This design was run with modified .lib files in place of the original ASAP7 PDK's. Gate delays, capacitances and power were changed (see the excerpt below), so these are not the results of the original ASAP7. The PDK's .lef, .gds and wire RC files are unchanged.

$ cat src/rtl/fetch_queue.sv
// fetch_queue: first-word-fall-through FIFO between fetch and decode, carrying instruction, PC and prediction bits.
// Optional macro FETCH_QUEUE_BYPASS_EN forwards an enqueue straight to the dequeue side when the queue is empty.
module fetch_queue #(
  parameter int INSTR_WIDTH = 32,
  parameter int ADDR_WIDTH  = 32,
  parameter int DEPTH       = 4
) (
  input  logic                     clk,
  input  logic                     rst,
  input  logic                     flush_i,
  input  logic                     enq_valid_i,
  output logic                     enq_ready_o,
  input  logic [INSTR_WIDTH-1:0]   enq_instr_i,
  input  logic [ADDR_WIDTH-1:0]    enq_pc_i,
  input  logic                     enq_pred_taken_i,
  input  logic [ADDR_WIDTH-1:0]    enq_pred_trgt_i,
  output logic                     deq_valid_o,
  input  logic                     deq_ready_i,
  output logic [INSTR_WIDTH-1:0]   deq_instr_o,
  output logic [ADDR_WIDTH-1:0]    deq_pc_o,
  output logic                     deq_pred_taken_o,
  output logic [ADDR_WIDTH-1:0]    deq_pred_trgt_o,
  output logic [$clog2(DEPTH):0]   count_o
);

  localparam int PTR_W = $clog2(DEPTH);
  localparam int CNT_W = PTR_W + 1;
  localparam logic [CNT_W-1:0] FULL_CNT = CNT_W'(DEPTH);

  generate
    if (DEPTH < 2 || (DEPTH & (DEPTH - 1)) != 0) begin : g_depth_chk
      $error("fetch_queue: DEPTH must be a power of 2 and >= 2");
    end
  endgenerate

  logic [INSTR_WIDTH-1:0] instr_q [DEPTH];
  logic [ADDR_WIDTH-1:0]  pc_q    [DEPTH];
  logic                   taken_q [DEPTH];
  logic [ADDR_WIDTH-1:0]  trgt_q  [DEPTH];

  logic [PTR_W-1:0] head_q, head_d;
  logic [PTR_W-1:0] tail_q, tail_d;
  logic [CNT_W-1:0] count_q, count_d;

  logic empty;
  logic byp_vld;
  logic enq_fire;
  logic deq_fire;
  logic wr_en;
  logic rd_en;

  assign empty       = (count_q == '0);
  assign enq_ready_o = (count_q != FULL_CNT);

`ifdef FETCH_QUEUE_BYPASS_EN
  assign byp_vld = empty & enq_valid_i & ~flush_i & ~rst;
`else
  assign byp_vld = 1'b0;
`endif

  assign deq_valid_o = ~empty | byp_vld;
  assign enq_fire    = enq_valid_i & enq_ready_o;
  assign deq_fire    = deq_valid_o & deq_ready_i;
  // A bypassed entry consumed in the same cycle never touches storage.
  assign wr_en       = enq_fire & ~(byp_vld & deq_ready_i);
  assign rd_en       = deq_fire & ~empty;

  always_comb begin
    head_d  = head_q;
    tail_d  = tail_q;
    count_d = count_q;
    if (rst || flush_i) begin
      head_d  = '0;
      tail_d  = '0;
      count_d = '0;
    end else begin
      if (wr_en) tail_d = tail_q + PTR_W'(1);
      if (rd_en) head_d = head_q + PTR_W'(1);
      case ({wr_en, rd_en})
        2'b10:   count_d = count_q + CNT_W'(1);
        2'b01:   count_d = count_q - CNT_W'(1);
        default: count_d = count_q;
      endcase
    end
  end

  always_ff @(posedge clk) begin
    head_q  <= head_d;
    tail_q  <= tail_d;
    count_q <= count_d;
  end

  // Storage is only wiped by reset; flush just rewinds the pointers.
  always_ff @(posedge clk) begin
    if (rst) begin
      for (int i = 0; i < DEPTH; i++) begin
        instr_q[i] <= '0;
        pc_q[i]    <= '0;
        taken_q[i] <= 1'b0;
        trgt_q[i]  <= '0;
      end
    end else if (wr_en && !flush_i) begin
      instr_q[tail_q] <= enq_instr_i;
      pc_q[tail_q]    <= enq_pc_i;
      taken_q[tail_q] <= enq_pred_taken_i;
      trgt_q[tail_q]  <= enq_pred_trgt_i;
    end
  end

  always_comb begin
    deq_instr_o      = '0;
    deq_pc_o         = '0;
    deq_pred_taken_o = 1'b0;
    deq_pred_trgt_o  = '0;
    if (byp_vld) begin
      deq_instr_o      = enq_instr_i;
      deq_pc_o         = enq_pc_i;
      deq_pred_taken_o = enq_pred_taken_i;
      deq_pred_trgt_o  = enq_pred_trgt_i;
    end else if (!empty) begin
      deq_instr_o      = instr_q[head_q];
      deq_pc_o         = pc_q[head_q];
      deq_pred_taken_o = taken_q[head_q];
      deq_pred_trgt_o  = trgt_q[head_q];
    end
  end

  assign count_o = count_q;

endmodule

$ cat config.mk
export PLATFORM = asap7
export DESIGN_NAME = fetch_queue
export DESIGN_NICKNAME = d
export VERILOG_FILES = /design/src/rtl/fetch_queue.sv
export SDC_FILE = /design/constraint.sdc
export NUM_CORES = 1
export LEC_CHECK = 0
export BC_NLDM_LIB_FILES = /design/modified/asap7sc7p5t_AO_RVT_FF_nldm_211120.lib /design/modified/asap7sc7p5t_INVBUF_RVT_FF_nldm_220122.lib /design/modified/asap7sc7p5t_OA_RVT_FF_nldm_211120.lib /design/modified/asap7sc7p5t_SIMPLE_RVT_FF_nldm_211120.lib /design/modified/asap7sc7p5t_SEQ_RVT_FF_nldm_220123.lib
export BUFFER_PORTS_ARGS = -buffer_cell BUFx2_ASAP7_75t_R
export CORE_MARGIN = 1.2
export CORE_UTILIZATION = 52
export CORNER = BC
export CTS_CLUSTER_DIAMETER = 20
export CTS_CLUSTER_SIZE = 10
export DETAILED_ROUTE_END_ITERATION = 10
export PLACE_DENSITY = 0.72
export SLEW_MARGIN = 0
export SYNTH_ARGS = -nofsm -noshare
export SYNTH_HDL_FRONTEND = slang
export SYNTH_SLANG_ARGS = --single-unit
$ cat constraint.sdc
# times in ps, capacitances in fF
create_clock -name clk -period 600 [get_ports clk]
set_input_delay 30 -clock clk [delete_from_list [all_inputs] [get_ports clk]]
set_output_delay 30 -clock clk [all_outputs]
set_load 1 [all_outputs]
$ cat asap7_excerpts/config.mk
# Excerpt of asap7/config.mk
# A value set with ?= is a default, which the design's own settings replace.
export DONT_USE_CELLS          = *x1p*_ASAP7* *xp*_ASAP7*
export DONT_USE_CELLS          += SDF* ICG*
export PLACE_DENSITY ?= 0.60
export MIN_ROUTING_LAYER       ?= M2
export MIN_CLK_ROUTING_LAYER   ?= M4
export MAX_ROUTING_LAYER       ?= M7
$ cat asap7_excerpts/tech.lef
# Excerpt of asap7/lef/asap7_tech_1x_201209.lef
LAYER M2
  TYPE ROUTING ;
  DIRECTION HORIZONTAL ;
  WIDTH 0.018 ;
  PITCH 0.045 0.036 ;
END M2
LAYER M3
  TYPE ROUTING ;
  DIRECTION VERTICAL ;
  PITCH 0.036 ;
  WIDTH 0.018 ;
END M3
LAYER M4
  TYPE ROUTING ;
  DIRECTION HORIZONTAL ;
  PITCH 0.048 ;
  WIDTH 0.024 ;
END M4
LAYER M5
  TYPE ROUTING ;
  DIRECTION VERTICAL ;
  PITCH 0.048 ;
  WIDTH 0.024 ;
END M5
LAYER M6
  TYPE ROUTING ;
  DIRECTION HORIZONTAL ;
  PITCH 0.064 ;
  WIDTH 0.032 ;
END M6
LAYER M7
  TYPE ROUTING ;
  DIRECTION VERTICAL ;
  PITCH 0.064 ;
  WIDTH 0.032 ;
  TYPE ROUTING ;
  DIRECTION VERTICAL ;
END M7
# Excerpt of asap7/lef/asap7sc7p5t_28_R_1x_220121a.lef
SITE asap7sc7p5t
  CLASS CORE ;
  SIZE 0.054 BY 0.270 ;
END asap7sc7p5t
$ cat asap7_excerpts/setRC.tcl
# Excerpt of asap7/setRC.tcl
# kohm/um and fF/um, for estimates until the routed wires are extracted.
set_layer_rc -layer M2 -resistance 4.62311E-02 -capacitance 1.84542E-01
set_layer_rc -layer M3 -resistance 3.63251E-02 -capacitance 1.53955E-01
set_layer_rc -layer M4 -resistance 2.03083E-02 -capacitance 1.89434E-01
set_layer_rc -layer M5 -resistance 1.93005E-02 -capacitance 1.71593E-01
set_layer_rc -layer M6 -resistance 1.18619E-02 -capacitance 1.76146E-01
set_layer_rc -layer M7 -resistance 1.25311E-02 -capacitance 1.47030E-01
set_wire_rc -signal -resistance 3.23151E-02 -capacitance 1.73323E-01
set_wire_rc -clock -resistance 5.13971E-02 -capacitance 1.44549E-01
$ cat asap7_excerpts/modified/cells.lib
/* modified .lib (not the original values) */
/* Excerpt of the modified library that the flow read. Cells: for some kinds of gate, the type with
   the most total area after synthesis of the first run. It also covers part of the worst setup path
   after layout of the first run. Delay tables are given for some arcs of that path, cut to the rows
   and columns near its slews and loads. The other tables are samples, cut to their first index
   points. All files have the units and conditions of the first. Other cells, attributes and tables
   are omitted. */
/* /design/modified/asap7sc7p5t_AO_RVT_FF_nldm_211120.lib (modified) */
library (asap7sc7p5t_AO_RVT_FF_nldm_211120) {
  delay_model : table_lookup;
  capacitive_load_unit (1,ff);
  leakage_power_unit : "1pW";
  time_unit : "1ps";
  voltage_unit : "1V";
  input_threshold_pct_fall : 50;
  input_threshold_pct_rise : 50;
  nom_voltage : 0.77;
  output_threshold_pct_fall : 50;
  output_threshold_pct_rise : 50;
  slew_lower_threshold_pct_fall : 10;
  slew_lower_threshold_pct_rise : 10;
  slew_upper_threshold_pct_fall : 90;
  slew_upper_threshold_pct_rise : 90;
  lu_table_template (delay_template_7x7_x1) {
    variable_1 : input_net_transition;
    variable_2 : total_output_net_capacitance;
  }
  power_lut_template (power_template_7x7_x1) {
    variable_1 : input_transition_time;
    variable_2 : total_output_net_capacitance;
  }
  cell (AO21x1_ASAP7_75t_R) {
    area : 0.08748;
    leakage_power () {
      value : 140.246;
    }
    pin (Y) {
      direction : output;
      function : "(A1 * A2) + (B)";
      max_capacitance : 46.08;
      timing () {
        related_pin : "A1";
        timing_sense : positive_unate;
        timing_type : combinational;
        cell_rise (delay_template_7x7_x1) {
          index_1 ("5, 10, 20");
          index_2 ("0.72, 1.44, 2.88");
          values ( \
            "18.5813, 22.0092, 28.149", \
            "19.9044, 23.3378, 29.4695", \
            "22.0949, 25.5912, 31.7881" \
          );
        }
      }
      internal_power () {
        related_pin : "B";
        when : "(!A1 * !A2)";
        rise_power (power_template_7x7_x1) {
          index_1 ("5, 10");
          index_2 ("0.72, 1.44, 2.88");
          values ( \
            "0.109615, 0.114772, 0.119244", \
            "0.104352, 0.108596, 0.113224" \
          );
        }
      }
    }
    pin (A1) {
      direction : input;
      capacitance : 0.78121;
    }
    pin (A2) {
      direction : input;
      capacitance : 0.799058;
    }
    pin (B) {
      direction : input;
      capacitance : 0.799423;
    }
  }
}
/* /design/modified/asap7sc7p5t_INVBUF_RVT_FF_nldm_220122.lib (modified) */
library (asap7sc7p5t_INVBUF_RVT_FF_nldm_211120) {
  lu_table_template (delay_template_7x7_x1) {
    variable_1 : input_net_transition;
    variable_2 : total_output_net_capacitance;
  }
  cell (BUFx2_ASAP7_75t_R) {
    area : 0.0729;
    leakage_power () {
      value : 139.166;
    }
    pin (Y) {
      direction : output;
      function : "A";
      max_capacitance : 92.16;
      timing () {
        related_pin : "A";
        timing_sense : positive_unate;
        timing_type : combinational;
        cell_rise (delay_template_7x7_x1) {
          index_1 ("5, 10, 20, 40");
          index_2 ("1.44, 2.88");
          values ( \
            "18.9928, 22.4158", \
            "21.275, 24.6892", \
            "25.3194, 28.7123", \
            "30.8102, 34.3123" \
          );
        }
      }
    }
    pin (A) {
      direction : input;
      capacitance : 0.767466;
    }
  }
  cell (BUFx3_ASAP7_75t_R) {
    area : 0.08748;
    pin (Y) {
      direction : output;
      function : "A";
      max_capacitance : 92.16;
      timing () {
        related_pin : "A";
        timing_sense : positive_unate;
        timing_type : combinational;
        cell_fall (delay_template_7x7_x1) {
          index_1 ("80, 160, 320");
          index_2 ("23.04, 46.08, 92.16");
          values ( \
            "69.5794, 96.1254, 148.737", \
            "83.9107, 110.274, 162.969", \
            "105.103, 131.51, 184.229" \
          );
        }
      }
    }
    pin (A) {
      direction : input;
      capacitance : 0.922372;
    }
  }
  cell (INVx1_ASAP7_75t_R) {
    area : 0.04374;
    leakage_power () {
      value : 43.0534;
    }
    pin (Y) {
      direction : output;
      function : "!A";
      max_capacitance : 46.08;
      timing () {
        related_pin : "A";
        timing_sense : negative_unate;
        timing_type : combinational;
        cell_rise (delay_template_7x7_x1) {
          index_1 ("5, 10");
          index_2 ("0.72, 1.44, 2.88");
          values ( \
            "8.59726, 11.8663, 18.2675", \
            "11.0438, 14.6499, 21.0223" \
          );
        }
      }
    }
    pin (A) {
      direction : input;
      capacitance : 0.629019;
    }
  }
}
/* /design/modified/asap7sc7p5t_OA_RVT_FF_nldm_211120.lib (modified) */
library (asap7sc7p5t_OA_RVT_FF_nldm_211120) {
  lu_table_template (delay_template_7x7_x1) {
    variable_1 : input_net_transition;
    variable_2 : total_output_net_capacitance;
  }
  power_lut_template (power_template_7x7_x1) {
    variable_1 : input_transition_time;
    variable_2 : total_output_net_capacitance;
  }
  cell (OA211x2_ASAP7_75t_R) {
    area : 0.11664;
    leakage_power () {
      value : 241.714;
    }
    pin (Y) {
      direction : output;
      function : "(A1 * B * C) + (A2 * B * C)";
      max_capacitance : 92.16;
      internal_power () {
        related_pin : "C";
        when : "(!A1 * A2 * B)";
        rise_power (power_template_7x7_x1) {
          index_1 ("5, 10");
          index_2 ("1.44, 2.88");
          values ( \
            "0.282989, 0.290387", \
            "0.280365, 0.287512" \
          );
        }
      }
    }
    pin (A1) {
      direction : input;
      capacitance : 0.681869;
    }
    pin (A2) {
      direction : input;
      capacitance : 0.718728;
    }
    pin (B) {
      direction : input;
      capacitance : 0.550641;
    }
    pin (C) {
      direction : input;
      capacitance : 0.563549;
    }
  }
  cell (OA21x2_ASAP7_75t_R) {
    area : 0.10206;
    pin (Y) {
      direction : output;
      function : "(A1 * B) + (A2 * B)";
      max_capacitance : 92.16;
      timing () {
        related_pin : "A1";
        timing_sense : positive_unate;
        timing_type : combinational;
        cell_rise (delay_template_7x7_x1) {
          index_1 ("5, 10, 20");
          index_2 ("1.44, 2.88");
          values ( \
            "19.2517, 22.3666", \
            "21.0506, 24.1662", \
            "24.4996, 27.5831" \
          );
        }
      }
    }
    pin (A1) {
      direction : input;
      capacitance : 0.77913;
    }
    pin (A2) {
      direction : input;
      capacitance : 0.817097;
    }
    pin (B) {
      direction : input;
      capacitance : 0.801764;
    }
  }
}
/* /design/modified/asap7sc7p5t_SIMPLE_RVT_FF_nldm_211120.lib (modified) */
library (asap7sc7p5t_SIMPLE_RVT_FF_nldm_250407) {
  lu_table_template (delay_template_7x7) {
    variable_1 : input_net_transition;
    variable_2 : total_output_net_capacitance;
  }
  cell (AND3x1_ASAP7_75t_R) {
    area : 0.08748;
    cell_leakage_power : 121.227;
    leakage_power () {
      value : 121.227;
    }
    pin (Y) {
      direction : output;
      function : "(A * B * C)";
      max_capacitance : 46.08;
      timing () {
        related_pin : "A";
        timing_sense : positive_unate;
        timing_type : combinational;
        cell_rise (delay_template_7x7) {
          index_1 ("5, 10");
          index_2 ("0.72, 1.44, 2.88");
          values ( \
            "18.7602, 21.8093, 27.0157", \
            "20.2559, 23.2879, 28.4862" \
          );
        }
      }
    }
    pin (A) {
      direction : input;
      capacitance : 0.718654;
    }
    pin (B) {
      direction : input;
      capacitance : 0.673692;
    }
    pin (C) {
      direction : input;
      capacitance : 0.709959;
    }
  }
  cell (NAND2x1_ASAP7_75t_R) {
    area : 0.08748;
    cell_leakage_power : 75.2135;
    leakage_power () {
      value : 75.2135;
    }
    pin (Y) {
      direction : output;
      function : "(!A) + (!B)";
      max_capacitance : 46.08;
      timing () {
        related_pin : "B";
        timing_sense : negative_unate;
        timing_type : combinational;
        cell_rise (delay_template_7x7) {
          index_1 ("80, 160");
          index_2 ("0.72, 1.44, 2.88");
          values ( \
            "26.2794, 33.2196, 44.1852", \
            "37.2279, 46.157, 60.7605" \
          );
        }
      }
    }
    pin (A) {
      direction : input;
      capacitance : 1.34872;
    }
    pin (B) {
      direction : input;
      capacitance : 1.35069;
    }
  }
  cell (NOR2x1_ASAP7_75t_R) {
    area : 0.08748;
    cell_leakage_power : 57.3411;
    leakage_power () {
      value : 57.3411;
    }
    pin (Y) {
      direction : output;
      function : "(!A * !B)";
      max_capacitance : 46.08;
      timing () {
        related_pin : "A";
        timing_sense : negative_unate;
        timing_type : combinational;
        cell_rise (delay_template_7x7) {
          index_1 ("5, 10");
          index_2 ("0.72, 1.44, 2.88");
          values ( \
            "9.67885, 12.3736, 17.6442", \
            "11.4174, 14.1981, 19.4951" \
          );
        }
      }
    }
    pin (A) {
      direction : input;
      capacitance : 1.11123;
    }
    pin (B) {
      direction : input;
      capacitance : 1.12627;
    }
  }
  cell (OR3x1_ASAP7_75t_R) {
    area : 0.08748;
    cell_leakage_power : 152.894;
    leakage_power () {
      value : 152.894;
    }
    pin (Y) {
      direction : output;
      function : "(A) + (B) + (C)";
      max_capacitance : 46.08;
      timing () {
        related_pin : "A";
        timing_sense : positive_unate;
        timing_type : combinational;
        cell_rise (delay_template_7x7) {
          index_1 ("5, 10, 20");
          index_2 ("0.72, 1.44, 2.88");
          values ( \
            "10.5847, 12.7901, 16.9237", \
            "12.0757, 14.2839, 18.4256", \
            "14.1124, 16.3524, 20.5508" \
          );
        }
      }
    }
    pin (A) {
      direction : input;
      capacitance : 0.607936;
    }
    pin (B) {
      direction : input;
      capacitance : 0.570264;
    }
    pin (C) {
      direction : input;
      capacitance : 0.601029;
    }
  }
  cell (XNOR2x2_ASAP7_75t_R) {
    area : 0.16038;
    cell_leakage_power : 231.548;
    leakage_power () {
      value : 231.548;
    }
    pin (Y) {
      direction : output;
      function : "(A * B) + (!A * !B)";
      max_capacitance : 92.16;
      timing () {
        related_pin : "A";
        timing_sense : non_unate;
        timing_type : combinational;
        cell_rise (delay_template_7x7) {
          index_1 ("5, 10, 20");
          index_2 ("1.44, 2.88, 5.76");
          values ( \
            "21.3574, 23.6928, 27.8857", \
            "22.5474, 24.8884, 29.0771", \
            "24.6303, 26.9683, 31.1678" \
          );
        }
      }
    }
    pin (A) {
      direction : input;
      capacitance : 1.40691;
    }
    pin (B) {
      direction : input;
      capacitance : 1.31864;
    }
  }
}
/* /design/modified/asap7sc7p5t_SEQ_RVT_FF_nldm_220123.lib (modified) */
library (asap7sc7p5t_SEQ_RVT_FF_nldm_220123) {
  lu_table_template (delay_template_7x7) {
    variable_1 : input_net_transition;
    variable_2 : total_output_net_capacitance;
  }
  power_lut_template (passive_power_template_7x1) {
    variable_1 : input_transition_time;
  }
  cell (DFFHQNx1_ASAP7_75t_R) {
    area : 0.2916;
    leakage_power () {
      value : 314.959;
    }
    pin (QN) {
      direction : output;
      function : "IQN";
      max_capacitance : 46.08;
    }
    pin (CLK) {
      direction : input;
      capacitance : 0.568991;
      internal_power () {
        when : "(!D * !QN)";
        fall_power (passive_power_template_7x1) {
          index_1 ("5, 10");
          values ( \
            "0.729938, 0.724046" \
          );
        }
      }
    }
    pin (D) {
      direction : input;
      capacitance : 0.677272;
    }
    ff (IQN,IQNN) {
      clocked_on : "CLK";
      next_state : "!D";
    }
  }
  cell (DFFHQNx3_ASAP7_75t_R) {
    area : 0.32076;
    pin (QN) {
      direction : output;
      function : "IQN";
      max_capacitance : 92.16;
      timing () {
        related_pin : "CLK";
        timing_sense : non_unate;
        timing_type : rising_edge;
        cell_fall (delay_template_7x7) {
          index_1 ("5, 10, 20");
          index_2 ("46.08, 92.16");
          values ( \
            "158.884, 220.636", \
            "161.45, 223.196", \
            "165.983, 227.731" \
          );
        }
      }
    }
    pin (CLK) {
      direction : input;
      capacitance : 0.56917;
    }
    pin (D) {
      direction : input;
      capacitance : 0.677589;
    }
    ff (IQN,IQNN) {
      clocked_on : "CLK";
      next_state : "!D";
    }
  }
}
# results with the modified .lib
* Word-level counts from Yosys, hierarchy flattened
Memories as Yosys holds them, arrays and structs flattened. A register that Yosys moved wholly into a read port is not among the register bits.
Index checks and enable logic that the tools add are counted.
Widths: inputs -> output; s select.
** Storage, ports and cells
- Bits in registers :: 7
- Bits in writable memories :: 388
- Output and inout bits :: 102
- Memories :: 4
** Operators by class
- $add $sub $neg :: 4
- Equal/unequal tests :: 3
- Muxes and demuxes :: 30
- Bitwise operators :: 4
- Reductions and logical operators :: 9
** Memories
- instr_q :: words 4, width 32, read ports 1, clocked after Yosys merged registers in 1, write ports 4, line 36 : logic [INSTR_WIDTH-1:0] instr_q [DEPTH];
- pc_q :: words 4, width 32, read ports 1, clocked after Yosys merged registers in 1, write ports 4, line 37 : logic [ADDR_WIDTH-1:0] pc_q [DEPTH];
- trgt_q :: words 4, width 32, read ports 1, clocked after Yosys merged registers in 1, write ports 4, line 39 : logic [ADDR_WIDTH-1:0] trgt_q [DEPTH];
- taken_q :: words 4, width 1, read ports 1, clocked after Yosys merged registers in 1, write ports 4, line 38 : logic taken_q [DEPTH];
** Operator list (count)
- $mux 32 :: 6
- $reduce_or 32->1 :: 3
- $mux 2 :: 12
- $mux 1 :: 11
- $pmux 3 s2 :: 1
- $add 2x1->2 const B :: 2
- $add 3x1->3 const B :: 1
- $and 1x1->1 :: 3
- $logic_not 3->1 :: 1
- $ne 3x3->1 const B :: 1
- $sub 3x1->3 const B :: 1
- $eq 2x1->1 const B :: 1
- $eq 2x2->1 const B :: 1
- $reduce_bool 2->1 :: 1
- $logic_and 1x1->1 :: 1
- $logic_not 1->1 :: 1
- $logic_or 1x1->1 :: 1
- $not 1->1 :: 1
- $reduce_or 1->1 :: 1

* Longest topological paths before layout
Gate-level depths: netlist of the first run.
- Depth in word-level cells :: 8
- Depth in mapped cells :: 8
- Gate-level depth less buffers :: 4

* Worst setup path after synthesis of the first run
OpenSTA, ideal clock, no wires.
- Path type :: register -> output
- From :: register with a tool-made name
- To :: output port deq_instr_o[10]
- Data arrival time :: 289.3 ps
- Slack :: 280.7 ps
- Cell stages (with the launch flop) :: 6
- Path buffers :: 2
- Cells stage by stage :: DFFHQNx1 -> INVx1 -> BUFx2 -> BUFx2 -> OA211x2 -> OA21x2
** RTL lines
- to (decl) :: line 19 : output logic [INSTR_WIDTH-1:0] deq_instr_o,

* The excerpt's cells in the synthesized netlist of the first run
** Cells by type
- DFFHQNx1 :: count 397, area 115.765 um^2
- OA211x2 :: count 294, area 34.292 um^2
- AO21x1 :: count 383, area 33.505 um^2
- AND3x1 :: count 297, area 25.982 um^2
- NOR2x1 :: count 292, area 25.544 um^2
- NAND2x1 :: count 199, area 17.409 um^2
- BUFx2 :: count 209, area 15.236 um^2
- OA21x2 :: count 100, area 10.206 um^2
- INVx1 :: count 199, area 8.704 um^2
- BUFx3 :: count 24, area 2.100 um^2
- XNOR2x2 :: count 2, area 0.321 um^2
- OR3x1 :: count 2, area 0.175 um^2
- other types (16) :: count 149, area 14.872 um^2
- total :: count 2547, area 304.110 um^2

* Slew, load and delay along the final worst setup path of the first run
Loads are pin plus wire capacitance. Wire resistance can move a delay away from a plain table lookup.
** Launch
- Path type :: register -> output
- Launch clock arrival :: 119.5 ps
** Arcs
- DFFHQNx3 :: timing arc CLK to QN, edge in and out rise to fall, input wire delay 0.0 ps, input slew 14.1 ps, fanout 42, load 58.68 fF, cell delay 171.3 ps
- BUFx3 :: timing arc A to Y, edge in and out fall to fall, input wire delay 7.7 ps, input slew 206.0 ps, fanout 33, load 39.85 fF, cell delay 96.1 ps
- NAND2x1 :: timing arc B to Y, edge in and out fall to rise, input wire delay 21.5 ps, input slew 134.8 ps, fanout 1, load 0.74 fF, cell delay 34.0 ps
- OA211x2 :: timing arc B to Y, edge in and out rise to rise, input wire delay 0.1 ps, input slew 37.2 ps, fanout 1, load 0.81 fF, cell delay 30.2 ps
- OA21x2 :: timing arc A1 to Y, edge in and out rise to rise, input wire delay 0.1 ps, input slew 14.4 ps, fanout 1, load 1.73 fF, cell delay 23.1 ps
- BUFx2 :: timing arc A to Y, edge in and out rise to rise, input wire delay 0.4 ps, input slew 15.6 ps, fanout 1, load 1.21 fF, cell delay 23.0 ps
** At the end point
- Data arrival time :: 526.9 ps
- Required time :: 570.0 ps
- Slack :: 43.1 ps

# results with the modified .lib
==> out/results.ini, run 1 <==
[outcome]
status = finished clean

[worst_setup_path]
path_buf_inv = 2
worstRegToRegCells = 7
rr_startpoint = count_o[0]$_SDFFE_PP0P_
cp_slowest_cell = DFFHQNx3
crit_required_ps = 570
critPathLaunchType = register
regToRegSetupSlack_ps = 117
critical-path-top-delay-family = flip-flops
crit_fanout = 42
endpoint_kind = primary output
r2r-end = instr_q[1][8]$_SDFFCE_PN0P_
path_cells = BUFx3 -> NAND2x1 -> OA211x2 -> OA21x2 -> BUFx2
cpPeakStageDelay_ps = 171
cp.arrival_ps = 527
criticalPathCategory = reg2out

[worst_hold_path]
hp-class = in2reg
hold_start = enq_instr_i[1]
holdPathEnd = instr_q[2][1]$_SDFFCE_PN0P_
holdPathStages = 6

[synthesis]
synth_compound_gate_area_share = 0.262
synth_top_area_share = 0.381
netlist_top_cells_area = DFFHQNx1 (38%), OA211x2 (11%), AO21x1 (11%)
synth_seq_cells = 397
synth_area_um2 = 304
synthTopCellsByCount = DFFHQNx1 (397), AO21x1 (383), AND3x1 (297), OA211x2 (294), NOR2x1 (292)
yosys.area_share.simple = 0.260
synth_flop_cell = DFFHQNx1
synthCells = 2547
synth_fa_ha_area_frac = 0
yosysMostFrequentCell = DFFHQNx1
yosysTopAreaCell = DFFHQNx1
synth_async_sr_flop_share = 0
syn_nets = 2649
yosys.area_share.xor_xnor = 0.00105
syn_area_per_cell_um2 = 0.119
synth_cell_type_count = 28
synth_comb_area_leader = compound AO/OA/AOI/OAI gates
seq_area_frac_synth = 0.381
synth_warnings = 1

[die]
ioPinCount = 204
dieWidth_um = 26.6
die_h_um = 26.6
rows = 89
initial_core_util = 0.524
die_area_um2 = 707
core_area_um2 = 580

[timing]
slew_headroom = 0.0422
rsz0062_at_grt = no
setup-tns-final_ps = 0
holdWs_ps = 6.10
fin_crit_sh = 0.928
setup_viol = 0
worst_pin_slew_ps = 307
finalClockSkew_ps = 13.8
period_needed_ps = 557
slew_violations = 0
fmax_mhz = 1800
hold_viol_final = 0

[clock_tree]
cts_max_level = 2
cts_buffer_depth = 3
cts_setup_buffers = 0
cts_resized = 0
cts_tree = done
path_clk_slew_ps = 14
cts.sinks = 397
cts.hold.buffers_added = 488
cts_buffers = 45
clk_latency_ps = 121
cts-root-buf = BUFx8

[global_routing]
grt_max_degree = 100
grt-ovfl-total = 0
grt_pass1_wl_mm = 12.0
grtUsageTotal = 0.129
grt_pass1_vias = 23400

[drt]
routed_wl_mm = 7.75
antenna_left = 0
routedWlPerCell_um = 2.38
viasPerCell = 7.79
drc = 0
via_count = 25400
drtPass1Iterations = 4
drt_iter0_markers = 580

[pwr]
sw_frac_of_total = 0.274
clockPowerShare = 0.427
total_power_mw = 2.30
p_switching_mw = 0.630
internal_power_mw = 1.67
pwr_density_cell_mw_per_mm2 = 6400
p_seq_frac = 0.460
combPwrFrac = 0.113
ir_worst_vdd_uv = 2800
leakagePower_nw = 460

[cells_and_area]
layout-drive-gt1-share = 0.423
synthToLayoutAreaGrowth_pct = 18.1
fillers = 2956
fin_util = 0.619
nets = 3172
multi_input_area_um2 = 159
register_area_um2 = 116
antenna_cells = 0

[placed_design]
port_buffers = 203
gp_congestion = 0.559
hpwl_mm = 3.98

[flow_run]
max-cap-violations = 0

## power by group through the flow
stage | registers [mW] | logic [mW] | clock network, mW
after floorplan | 1.09 | 0.169 | 0
after global placement | 1.09 | 0.208 | 0
after detailed placement | 1.09 | 0.210 | 0
after CTS | 1.06 | 0.256 | 0.983
after global routing | 1.06 | 0.269 | 1.02
final | 1.06 | 0.260 | 0.982
## layout by cell type (no fill, tap or decap)
master / count
AND2x4: 1
OA21x2: 100
NOR2x1: 292
NOR2x2: 2
AND2x2: 101
BUFx3: 15
NAND2x1: 199
AND3x1: 297
INVx3: 1
OR2x2: 1
AO211x2: 1
DFFHQNx1: 394
OAI21x1: 1
OR3x1: 2
DFFHQNx3: 3
OA211x2: 294
XNOR2x2: 2
AOI21x1: 1
INVx1: 207
AO21x1: 383
NAND2x2: 3
INVx4: 2
AO21x2: 10
BUFx2: 690
INVx5: 1
BUFx16f: 40
NAND3x2: 1
BUFx8: 6
BUFx6f: 27
AOI22x1: 1
## final cells by class
class / instances / share of cell area
multi-input cells: 1692 / 0.443
clock inverters: 9 / 0.00110
flip-flops and latches: 397 / 0.323
inverters: 202 / 0.0251
clock buffers: 46 / 0.0386
repair buffers: 732 / 0.155
well taps: 178 / 0.0145
## how the worst max path moves through the flow
stage | slack (ps) | end | from | cells after the start
after floorplan | 281 | deq_instr_o[10] | register | 5
after global placement | 155 | instr_q[1][12]$_SDFFCE_PN0P_ | rst | 6
after detailed placement | 145 | instr_q[1][1]$_SDFFCE_PN0P_ | rst | 6
after CTS | 47 | deq_pred_trgt_o[18] | register | 5
after global routing | 30 | deq_pred_trgt_o[12] | register | 5
final | 43 | deq_pred_trgt_o[20] | register | 5
## per-layer routing
layer	vias up	GRT usage	routed length, µm
M1	9621	-	-
M2	13700	0.303	2790
M3	1877	0.271	3810
M4	204	0.0305	975
M5	0	0.0199	179
M6	0	0	0
M7	-	0	0
## metrics by stage
| step | cell area, µm² | worst slack (ps) | cells |
|---|---|---|---|
| floorplan | 304 | 281 | 2547 |
| global placement | 309 | 155 | 2713 |
| detailed placement | 309 | 145 | 2713 |
| CTS | 359 | 47.0 | 3256 |
| global route | 359 | 30.0 | 3256 |
| finish | 359 | 43.1 | 3256 |
## tightest hold or removal path: cells and delay by family
| kind | cells | cell delay, ps |
|---|---|---|
| AOI/OAI and AO/OA | 1 | 19 |
| buffers and inverters | 4 | 79 |
| and+or+nand+nor | 1 | 16 |
## kinds of logic after synthesis
group                     after synthesis
xor gates and xnor gates                2
and+or+nand+nor                       899
DFF                                   397
AOI/OAI and AO/OA                     791
buffers and inverters                 458
## state kept, by name (all words and copies together) (netlist names), named ones only
signal	count
trgt_q	128
head_q	2
pc_q	128
tail_q	2
instr_q	128
count_o	3
taken_q	4
Note: power is estimated with default switching activity, not from simulation.
==> run 2: changes to the inputs <==
clock period = 620 ps   (was 600 ps; I/O delays follow)
# results with the modified .lib
==> run 2 against run 1 <==
Sequential power is 4% lower. Non-clock buffer count is 20 lower. Global-route usage is 0.068 points lower. Clock-buffer cell count stayed put. Sequential share of layout area is 0.18 points higher. Flip-flop and latch count stayed put. Largest cell class unchanged.
==> out/results.ini, run 2 (synthesis gave the netlist of run 1 again) <==
[clock_tree]
cts_buffers = 45  ; unchanged
cts.sinks = 397  ; unchanged
cts_max_level = 2  ; unchanged
cts_resized = 0  ; unchanged
clk_latency_ps = 119  ; -2 ps
cts-root-buf = BUFx8
cts_buffer_depth = 3  ; unchanged
cts_tree = done
path_clk_slew_ps = 15  ; about the same

[cells_and_area]
top_regs = instr_q: 128 flops, pc_q: 128 flops, trgt_q: 128 flops
mostFrequentLayoutCells = BUFx2 (668), DFFHQNx1 (394), AO21x1 (383)
final_common_cell = BUFx2
antenna_cells = 0  ; unchanged
nets = 3152  ; -0.63%
final_cells = 3234  ; -0.68%
layout-drive-gt1-share = 0.419  ; -0.00350
synthToLayoutAreaGrowth_pct = 17.4
fillers = 3033  ; +2.6%

[timing]
setup_viol = 0  ; unchanged
period_needed_ps = 577
hold_viol_final = 0  ; unchanged
setup-tns-final_ps = 0  ; unchanged
slew_violations = 0  ; unchanged
rsz0062_at_grt = no
slew_headroom = 0.00242  ; -0.0397
worst_pin_slew_ps = 319  ; +12.7 ps
finalClockSkew_ps = 10.5  ; -3.29 ps
fin_crit_sh = 0.931
fmax_mhz = 1730
holdWs_ps = 4.05  ; -2.05 ps

[worst_setup_path]
endpoint_kind = primary output
crit_fanout = 82  ; +95%
cp.arrival_ps = 546  ; +19 ps
regToRegSetupSlack_ps = 91  ; -26 ps
criticalPathCategory = reg2out
critPathLaunchType = register
crit_required_ps = 589  ; +19 ps

[die]
dieWidth_um = 26.6  ; unchanged
initial_core_util = 0.524  ; unchanged
ioPinCount = 204  ; unchanged
die_area_um2 = 707  ; unchanged
rows = 89  ; unchanged
die_h_um = 26.6  ; unchanged
core_area_um2 = 580  ; unchanged

[pwr]
leakagePower_nw = 456  ; -0.86%
ir_worst_vdd_uv = 2990  ; +6.6%
pwr_density_cell_mw_per_mm2 = 6230  ; -2.6%

[placed_design]
gp_congestion = 0.551  ; -1.4%
hpwl_mm = 4.01  ; +0.88%
port_buffers = 203  ; unchanged
place_inst = 2715  ; +0.074%

[drt]
drc = 0  ; unchanged
routedWlPerCell_um = 2.40  ; +0.81%
routed_wl_mm = 7.76  ; +0.13%
antenna_left = 0  ; unchanged
via_count = 25300  ; -0.48%
wl_m2_mm = 2.82  ; +1.2%
drt_iter0_markers = 580  ; unchanged
routed-wl-m4_um = 998  ; +2.4%
viasPerCell = 7.81  ; +0.19%
drtPass1Iterations = 5  ; +1
wl_m3_mm = 3.74  ; -1.8%

[global_routing]
grtUsageTotal = 0.128  ; -0.000683
grt_pass1_vias = 23100  ; -1.6%
grt-ovfl-total = 0  ; unchanged
grt_pass1_wl_mm = 11.9  ; -0.75%
grt_max_degree = 123  ; +23%

[worst_hold_path]
hp-class = in2reg

[outcome]
status = finished clean

[flow_run]
max-cap-violations = 0  ; unchanged

run 2: layout make-up:
type | count | area, µm² | share of cell area
Clock buffer | 46 | 13.9 | 0.0388
Clock inverter | 7 | 0.306 | 0.000858
Inverter | 202 | 9.01 | 0.0252
Multi-Input combinational cell | 1692 | 159 | 0.446
Sequential cell | 397 | 116 | 0.325
Tap cell | 178 | 5.19 | 0.0145
Timing Repair Buffer | 712 | 53.6 | 0.150
run 2: layer usage:
metal,global-route usage,vias up,part of all wire
M7,0,-,0
M6,0,2,0
M5,0.0227,4,0.026
M4,0.0334,216,0.13
M3,0.262,1832,0.48
M2,0.305,13600,0.36
M1,-,9579,-
run 2: critical path, stage by stage, from the launching register on:
cell	delay, ps
DFFHQNx3	151
BUFx6f	78
NAND2x1	49
OA211x2	33
OA21x2	22
BUFx2	21
run 2: worst paths after layout:
check | from | end | depth (start not counted)
min | rst | trgt_q[1][17]$_SDFFCE_PN0P_ | 4
min reg2reg | head_q[1]$_SDFFE_PP0P_ | register | 2
max | register | deq_pc_o[28] | 5
max reg2reg | count_o[0]$_SDFFE_PP0P_ | instr_q[0][14]$_SDFFCE_PN0P_ | 6
run 2: per-stage QoR:
| step | area (µm²) | utilization | setup slack, ps | total power, mW |
|---|---|---|---|---|
| 2_1_floorplan | 304 | - | 300 | 1.22 |
| 3_3_place_gp | 309 | 0.532 | 133 | 1.26 |
| 3_5_place_dp | 309 | 0.532 | 132 | 1.26 |
| 4_1_cts | 357 | 0.615 | 74.8 | 2.22 |
| 5_1_grt | 357 | 0.615 | 46.5 | 2.27 |
| 6_report | 357 | 0.615 | 42.7 | 2.23 |
run 2: timing repair:
item | 4_1_cts | 5_1_grt
hold buffers | 466 | 0
setup buffers | 0 | 0
endpoints found under the hold margin | 397 | 0
setup endpoints to repair | 0 | 0
run 2: report_power, final:
part / leakage, nW / internal (mW) / switching [mW]
logic: 296 / 0.111 / 0.140
clock network: 22.5 / 0.500 / 0.452
registers: 137 / 1.00 / 0.0201
==> run 3: changes to the inputs <==
clock period = 700 ps   (was 620 ps; I/O delays follow)
# results with the modified .lib
==> run 3 against run 2 <==
Total power decreased by 12%. Flip-flop and latch count unchanged. Critical path depth unchanged. Sequential share of layout area increased by 0.37 points. Clock-buffer cell count unchanged. Global-route usage decreased by 0.27 points. Via count decreased by 1.2%. Non-clock buffer count decreased by 56. Largest power group unchanged. Clock power decreased by 12%. First-iteration DRC count increased by 5.3%.
==> out/results.ini, run 3 (synthesis gave the netlist of run 1 again) <==
[outcome]
status = finished clean

[worst_setup_path]
rr_startpoint = tail_q[1]$_SDFFE_PP0P_
endpoint = deq_pc_o[26]
endpoint_kind = primary output
criticalPathCategory = reg2out
r2r-end = instr_q[1][30]$_SDFFCE_PN0P_
crit_fanout = 45  ; -45%
regToRegSetupSlack_ps = 160  ; +69 ps
crit_required_ps = 665  ; +76 ps
worstRegToRegCells = 6  ; unchanged
critPathLaunchType = register
cp.arrival_ps = 560  ; +13 ps

[pwr]
ir_worst_vdd_uv = 3140  ; +5.2%
pwr_density_cell_mw_per_mm2 = 5560  ; -11%
leakagePower_nw = 450  ; -1.2%

[cells_and_area]
synthToLayoutAreaGrowth_pct = 16.1
layout-drive-gt1-share = 0.408  ; -0.0111
register_area_um2 = 116  ; unchanged
nets = 3096  ; -1.8%
antenna_cells = 0  ; unchanged
mostFrequentLayoutCells = BUFx2 (617), DFFHQNx1 (394), AO21x1 (383)
top_regs = instr_q: 128 flops, pc_q: 128 flops, trgt_q: 128 flops
multi_input_area_um2 = 159  ; unchanged
final_common_cell = BUFx2
fillers = 3027  ; -0.20%

[clock_tree]
cts.sinks = 397  ; unchanged
cts_setup_buffers = 0  ; unchanged
path_clk_slew_ps = 15  ; about the same
clk_latency_ps = 122  ; +3 ps
cts_buffers = 45  ; unchanged
cts_tree = done
cts_buffer_depth = 3  ; unchanged
cts-root-buf = BUFx8
cts_max_level = 2  ; unchanged

[global_routing]
grt_pass1_wl_mm = 11.7  ; -1.8%
grt_max_degree = 118  ; -4.1%
grt-ovfl-total = 0  ; unchanged
grt_pass1_vias = 22900  ; -0.86%
grtUsageTotal = 0.126  ; -0.00274

[die]
initial_core_util = 0.524  ; unchanged
core_area_um2 = 580  ; unchanged
rows = 89  ; unchanged
ioPinCount = 204  ; unchanged
dieWidth_um = 26.6  ; unchanged
die_h_um = 26.6  ; unchanged
die_area_um2 = 707  ; unchanged

[drt]
viasPerCell = 7.84  ; +0.46%
via_count = 24900  ; -1.2%
drtPass1Iterations = 4  ; -1
routedWlPerCell_um = 2.37  ; -1.2%
routed_wl_mm = 7.54  ; -2.8%
drc = 0  ; unchanged
antenna_left = 0  ; unchanged
drt_iter0_markers = 611  ; +5.3%

[flow_run]
max-cap-violations = 0  ; unchanged

[timing]
fin_crit_sh = 0.849
slew_headroom = 0.169  ; +0.167
worst_pin_slew_ps = 266  ; -53.4 ps
hold_viol_final = 0  ; unchanged
slew_violations = 0  ; unchanged
setup_viol = 0  ; unchanged
setup-tns-final_ps = 0  ; unchanged
worst_slack_ps = 105  ; +62.6 ps
rsz0062_at_grt = no
period_needed_ps = 595
finalClockSkew_ps = 13.5  ; +3.01 ps
fmax_mhz = 1680

[worst_hold_path]
hp-class = in2reg
holdPathStages = 6  ; +2
hold_start = enq_pred_trgt_i[27]

[placed_design]
hpwl_mm = 4.07  ; +1.4%
port_buffers = 203  ; unchanged
place_ws_ps = 185  ; +52.4 ps
gp_congestion = 0.561  ; +1.8%

run 3: cell types whose count changed in the layout (fill, tap and decap cells not counted), sizes merged:
cell	previous run	this run
BUF	758	702
INV	209	211
run 3: worst min path at each step:
stage                                        to  slack, ps
floorplan               count_o[2]$_SDFFE_PP0P_         50
global placement       taken_q[1]$_SDFFCE_PN0P_         75
detailed placement     pc_q[1][0]$_SDFFCE_PN0P_         75
CTS                 trgt_q[2][27]$_SDFFCE_PN0P_        0.1
global route           pc_q[0][0]$_SDFFCE_PN0P_          4
finish              trgt_q[2][27]$_SDFFCE_PN0P_          8
run 3: critical path, stage by stage (launching register included):
cell and delay (ps):
DFFHQNx3 138, INVx3 94, BUFx6f 66, OA211x2 63, OA21x2 25, BUFx2 24
run 3: per-layer routing:
| metal | GRT usage | up-vias | wire length (µm) |
|---|---|---|---|
| M6 | 0 | 0 | 0 |
| M2 | 0.303 | 13400 | 2760 |
| M5 | 0.0213 | 2 | 179 |
| M4 | 0.0275 | 194 | 965 |
| M3 | 0.258 | 1844 | 3630 |
| M7 | 0 | - | 0 |
| M1 | - | 9469 | - |
run 3: layout make-up:
class | instances | share of cell area
Timing Repair Buffer | 656 | 0.140
Clock buffer | 46 | 0.0392
Tap cell | 178 | 0.0147
Clock inverter | 9 | 0.00112
Multi-Input combinational cell | 1692 | 0.451
Sequential cell | 397 | 0.328
Inverter | 202 | 0.0255
run 3: power by group:
group	switching [mW]	total, mW	internal (mW)
clock network	0.396	0.839	0.443
registers	0.0184	0.907	0.888
logic	0.121	0.217	0.0952
total	0.535	1.96	1.43
run 3: repair_timing:
| item | CTS | global route |
|---|---|---|
| gates resized for setup | 0 | 0 |
| endpoints found under the hold margin | 397 | 0 |
| hold buffers | 415 | 0 |
run 3: through the flow:
step           power [mW]  hold slack [ps]  utilization  std cells  cell area (µm²)
2_1_floorplan        1.08             49.6            -       2547              304
3_3_place_gp         1.11             75.0        0.532       2710              308
3_5_place_dp         1.11             75.5        0.532       2710              308
4_1_cts              1.97            0.120        0.608       3180              353
5_1_grt              2.01             3.92        0.608       3180              353
6_report             1.96             7.82        0.608       3180              353
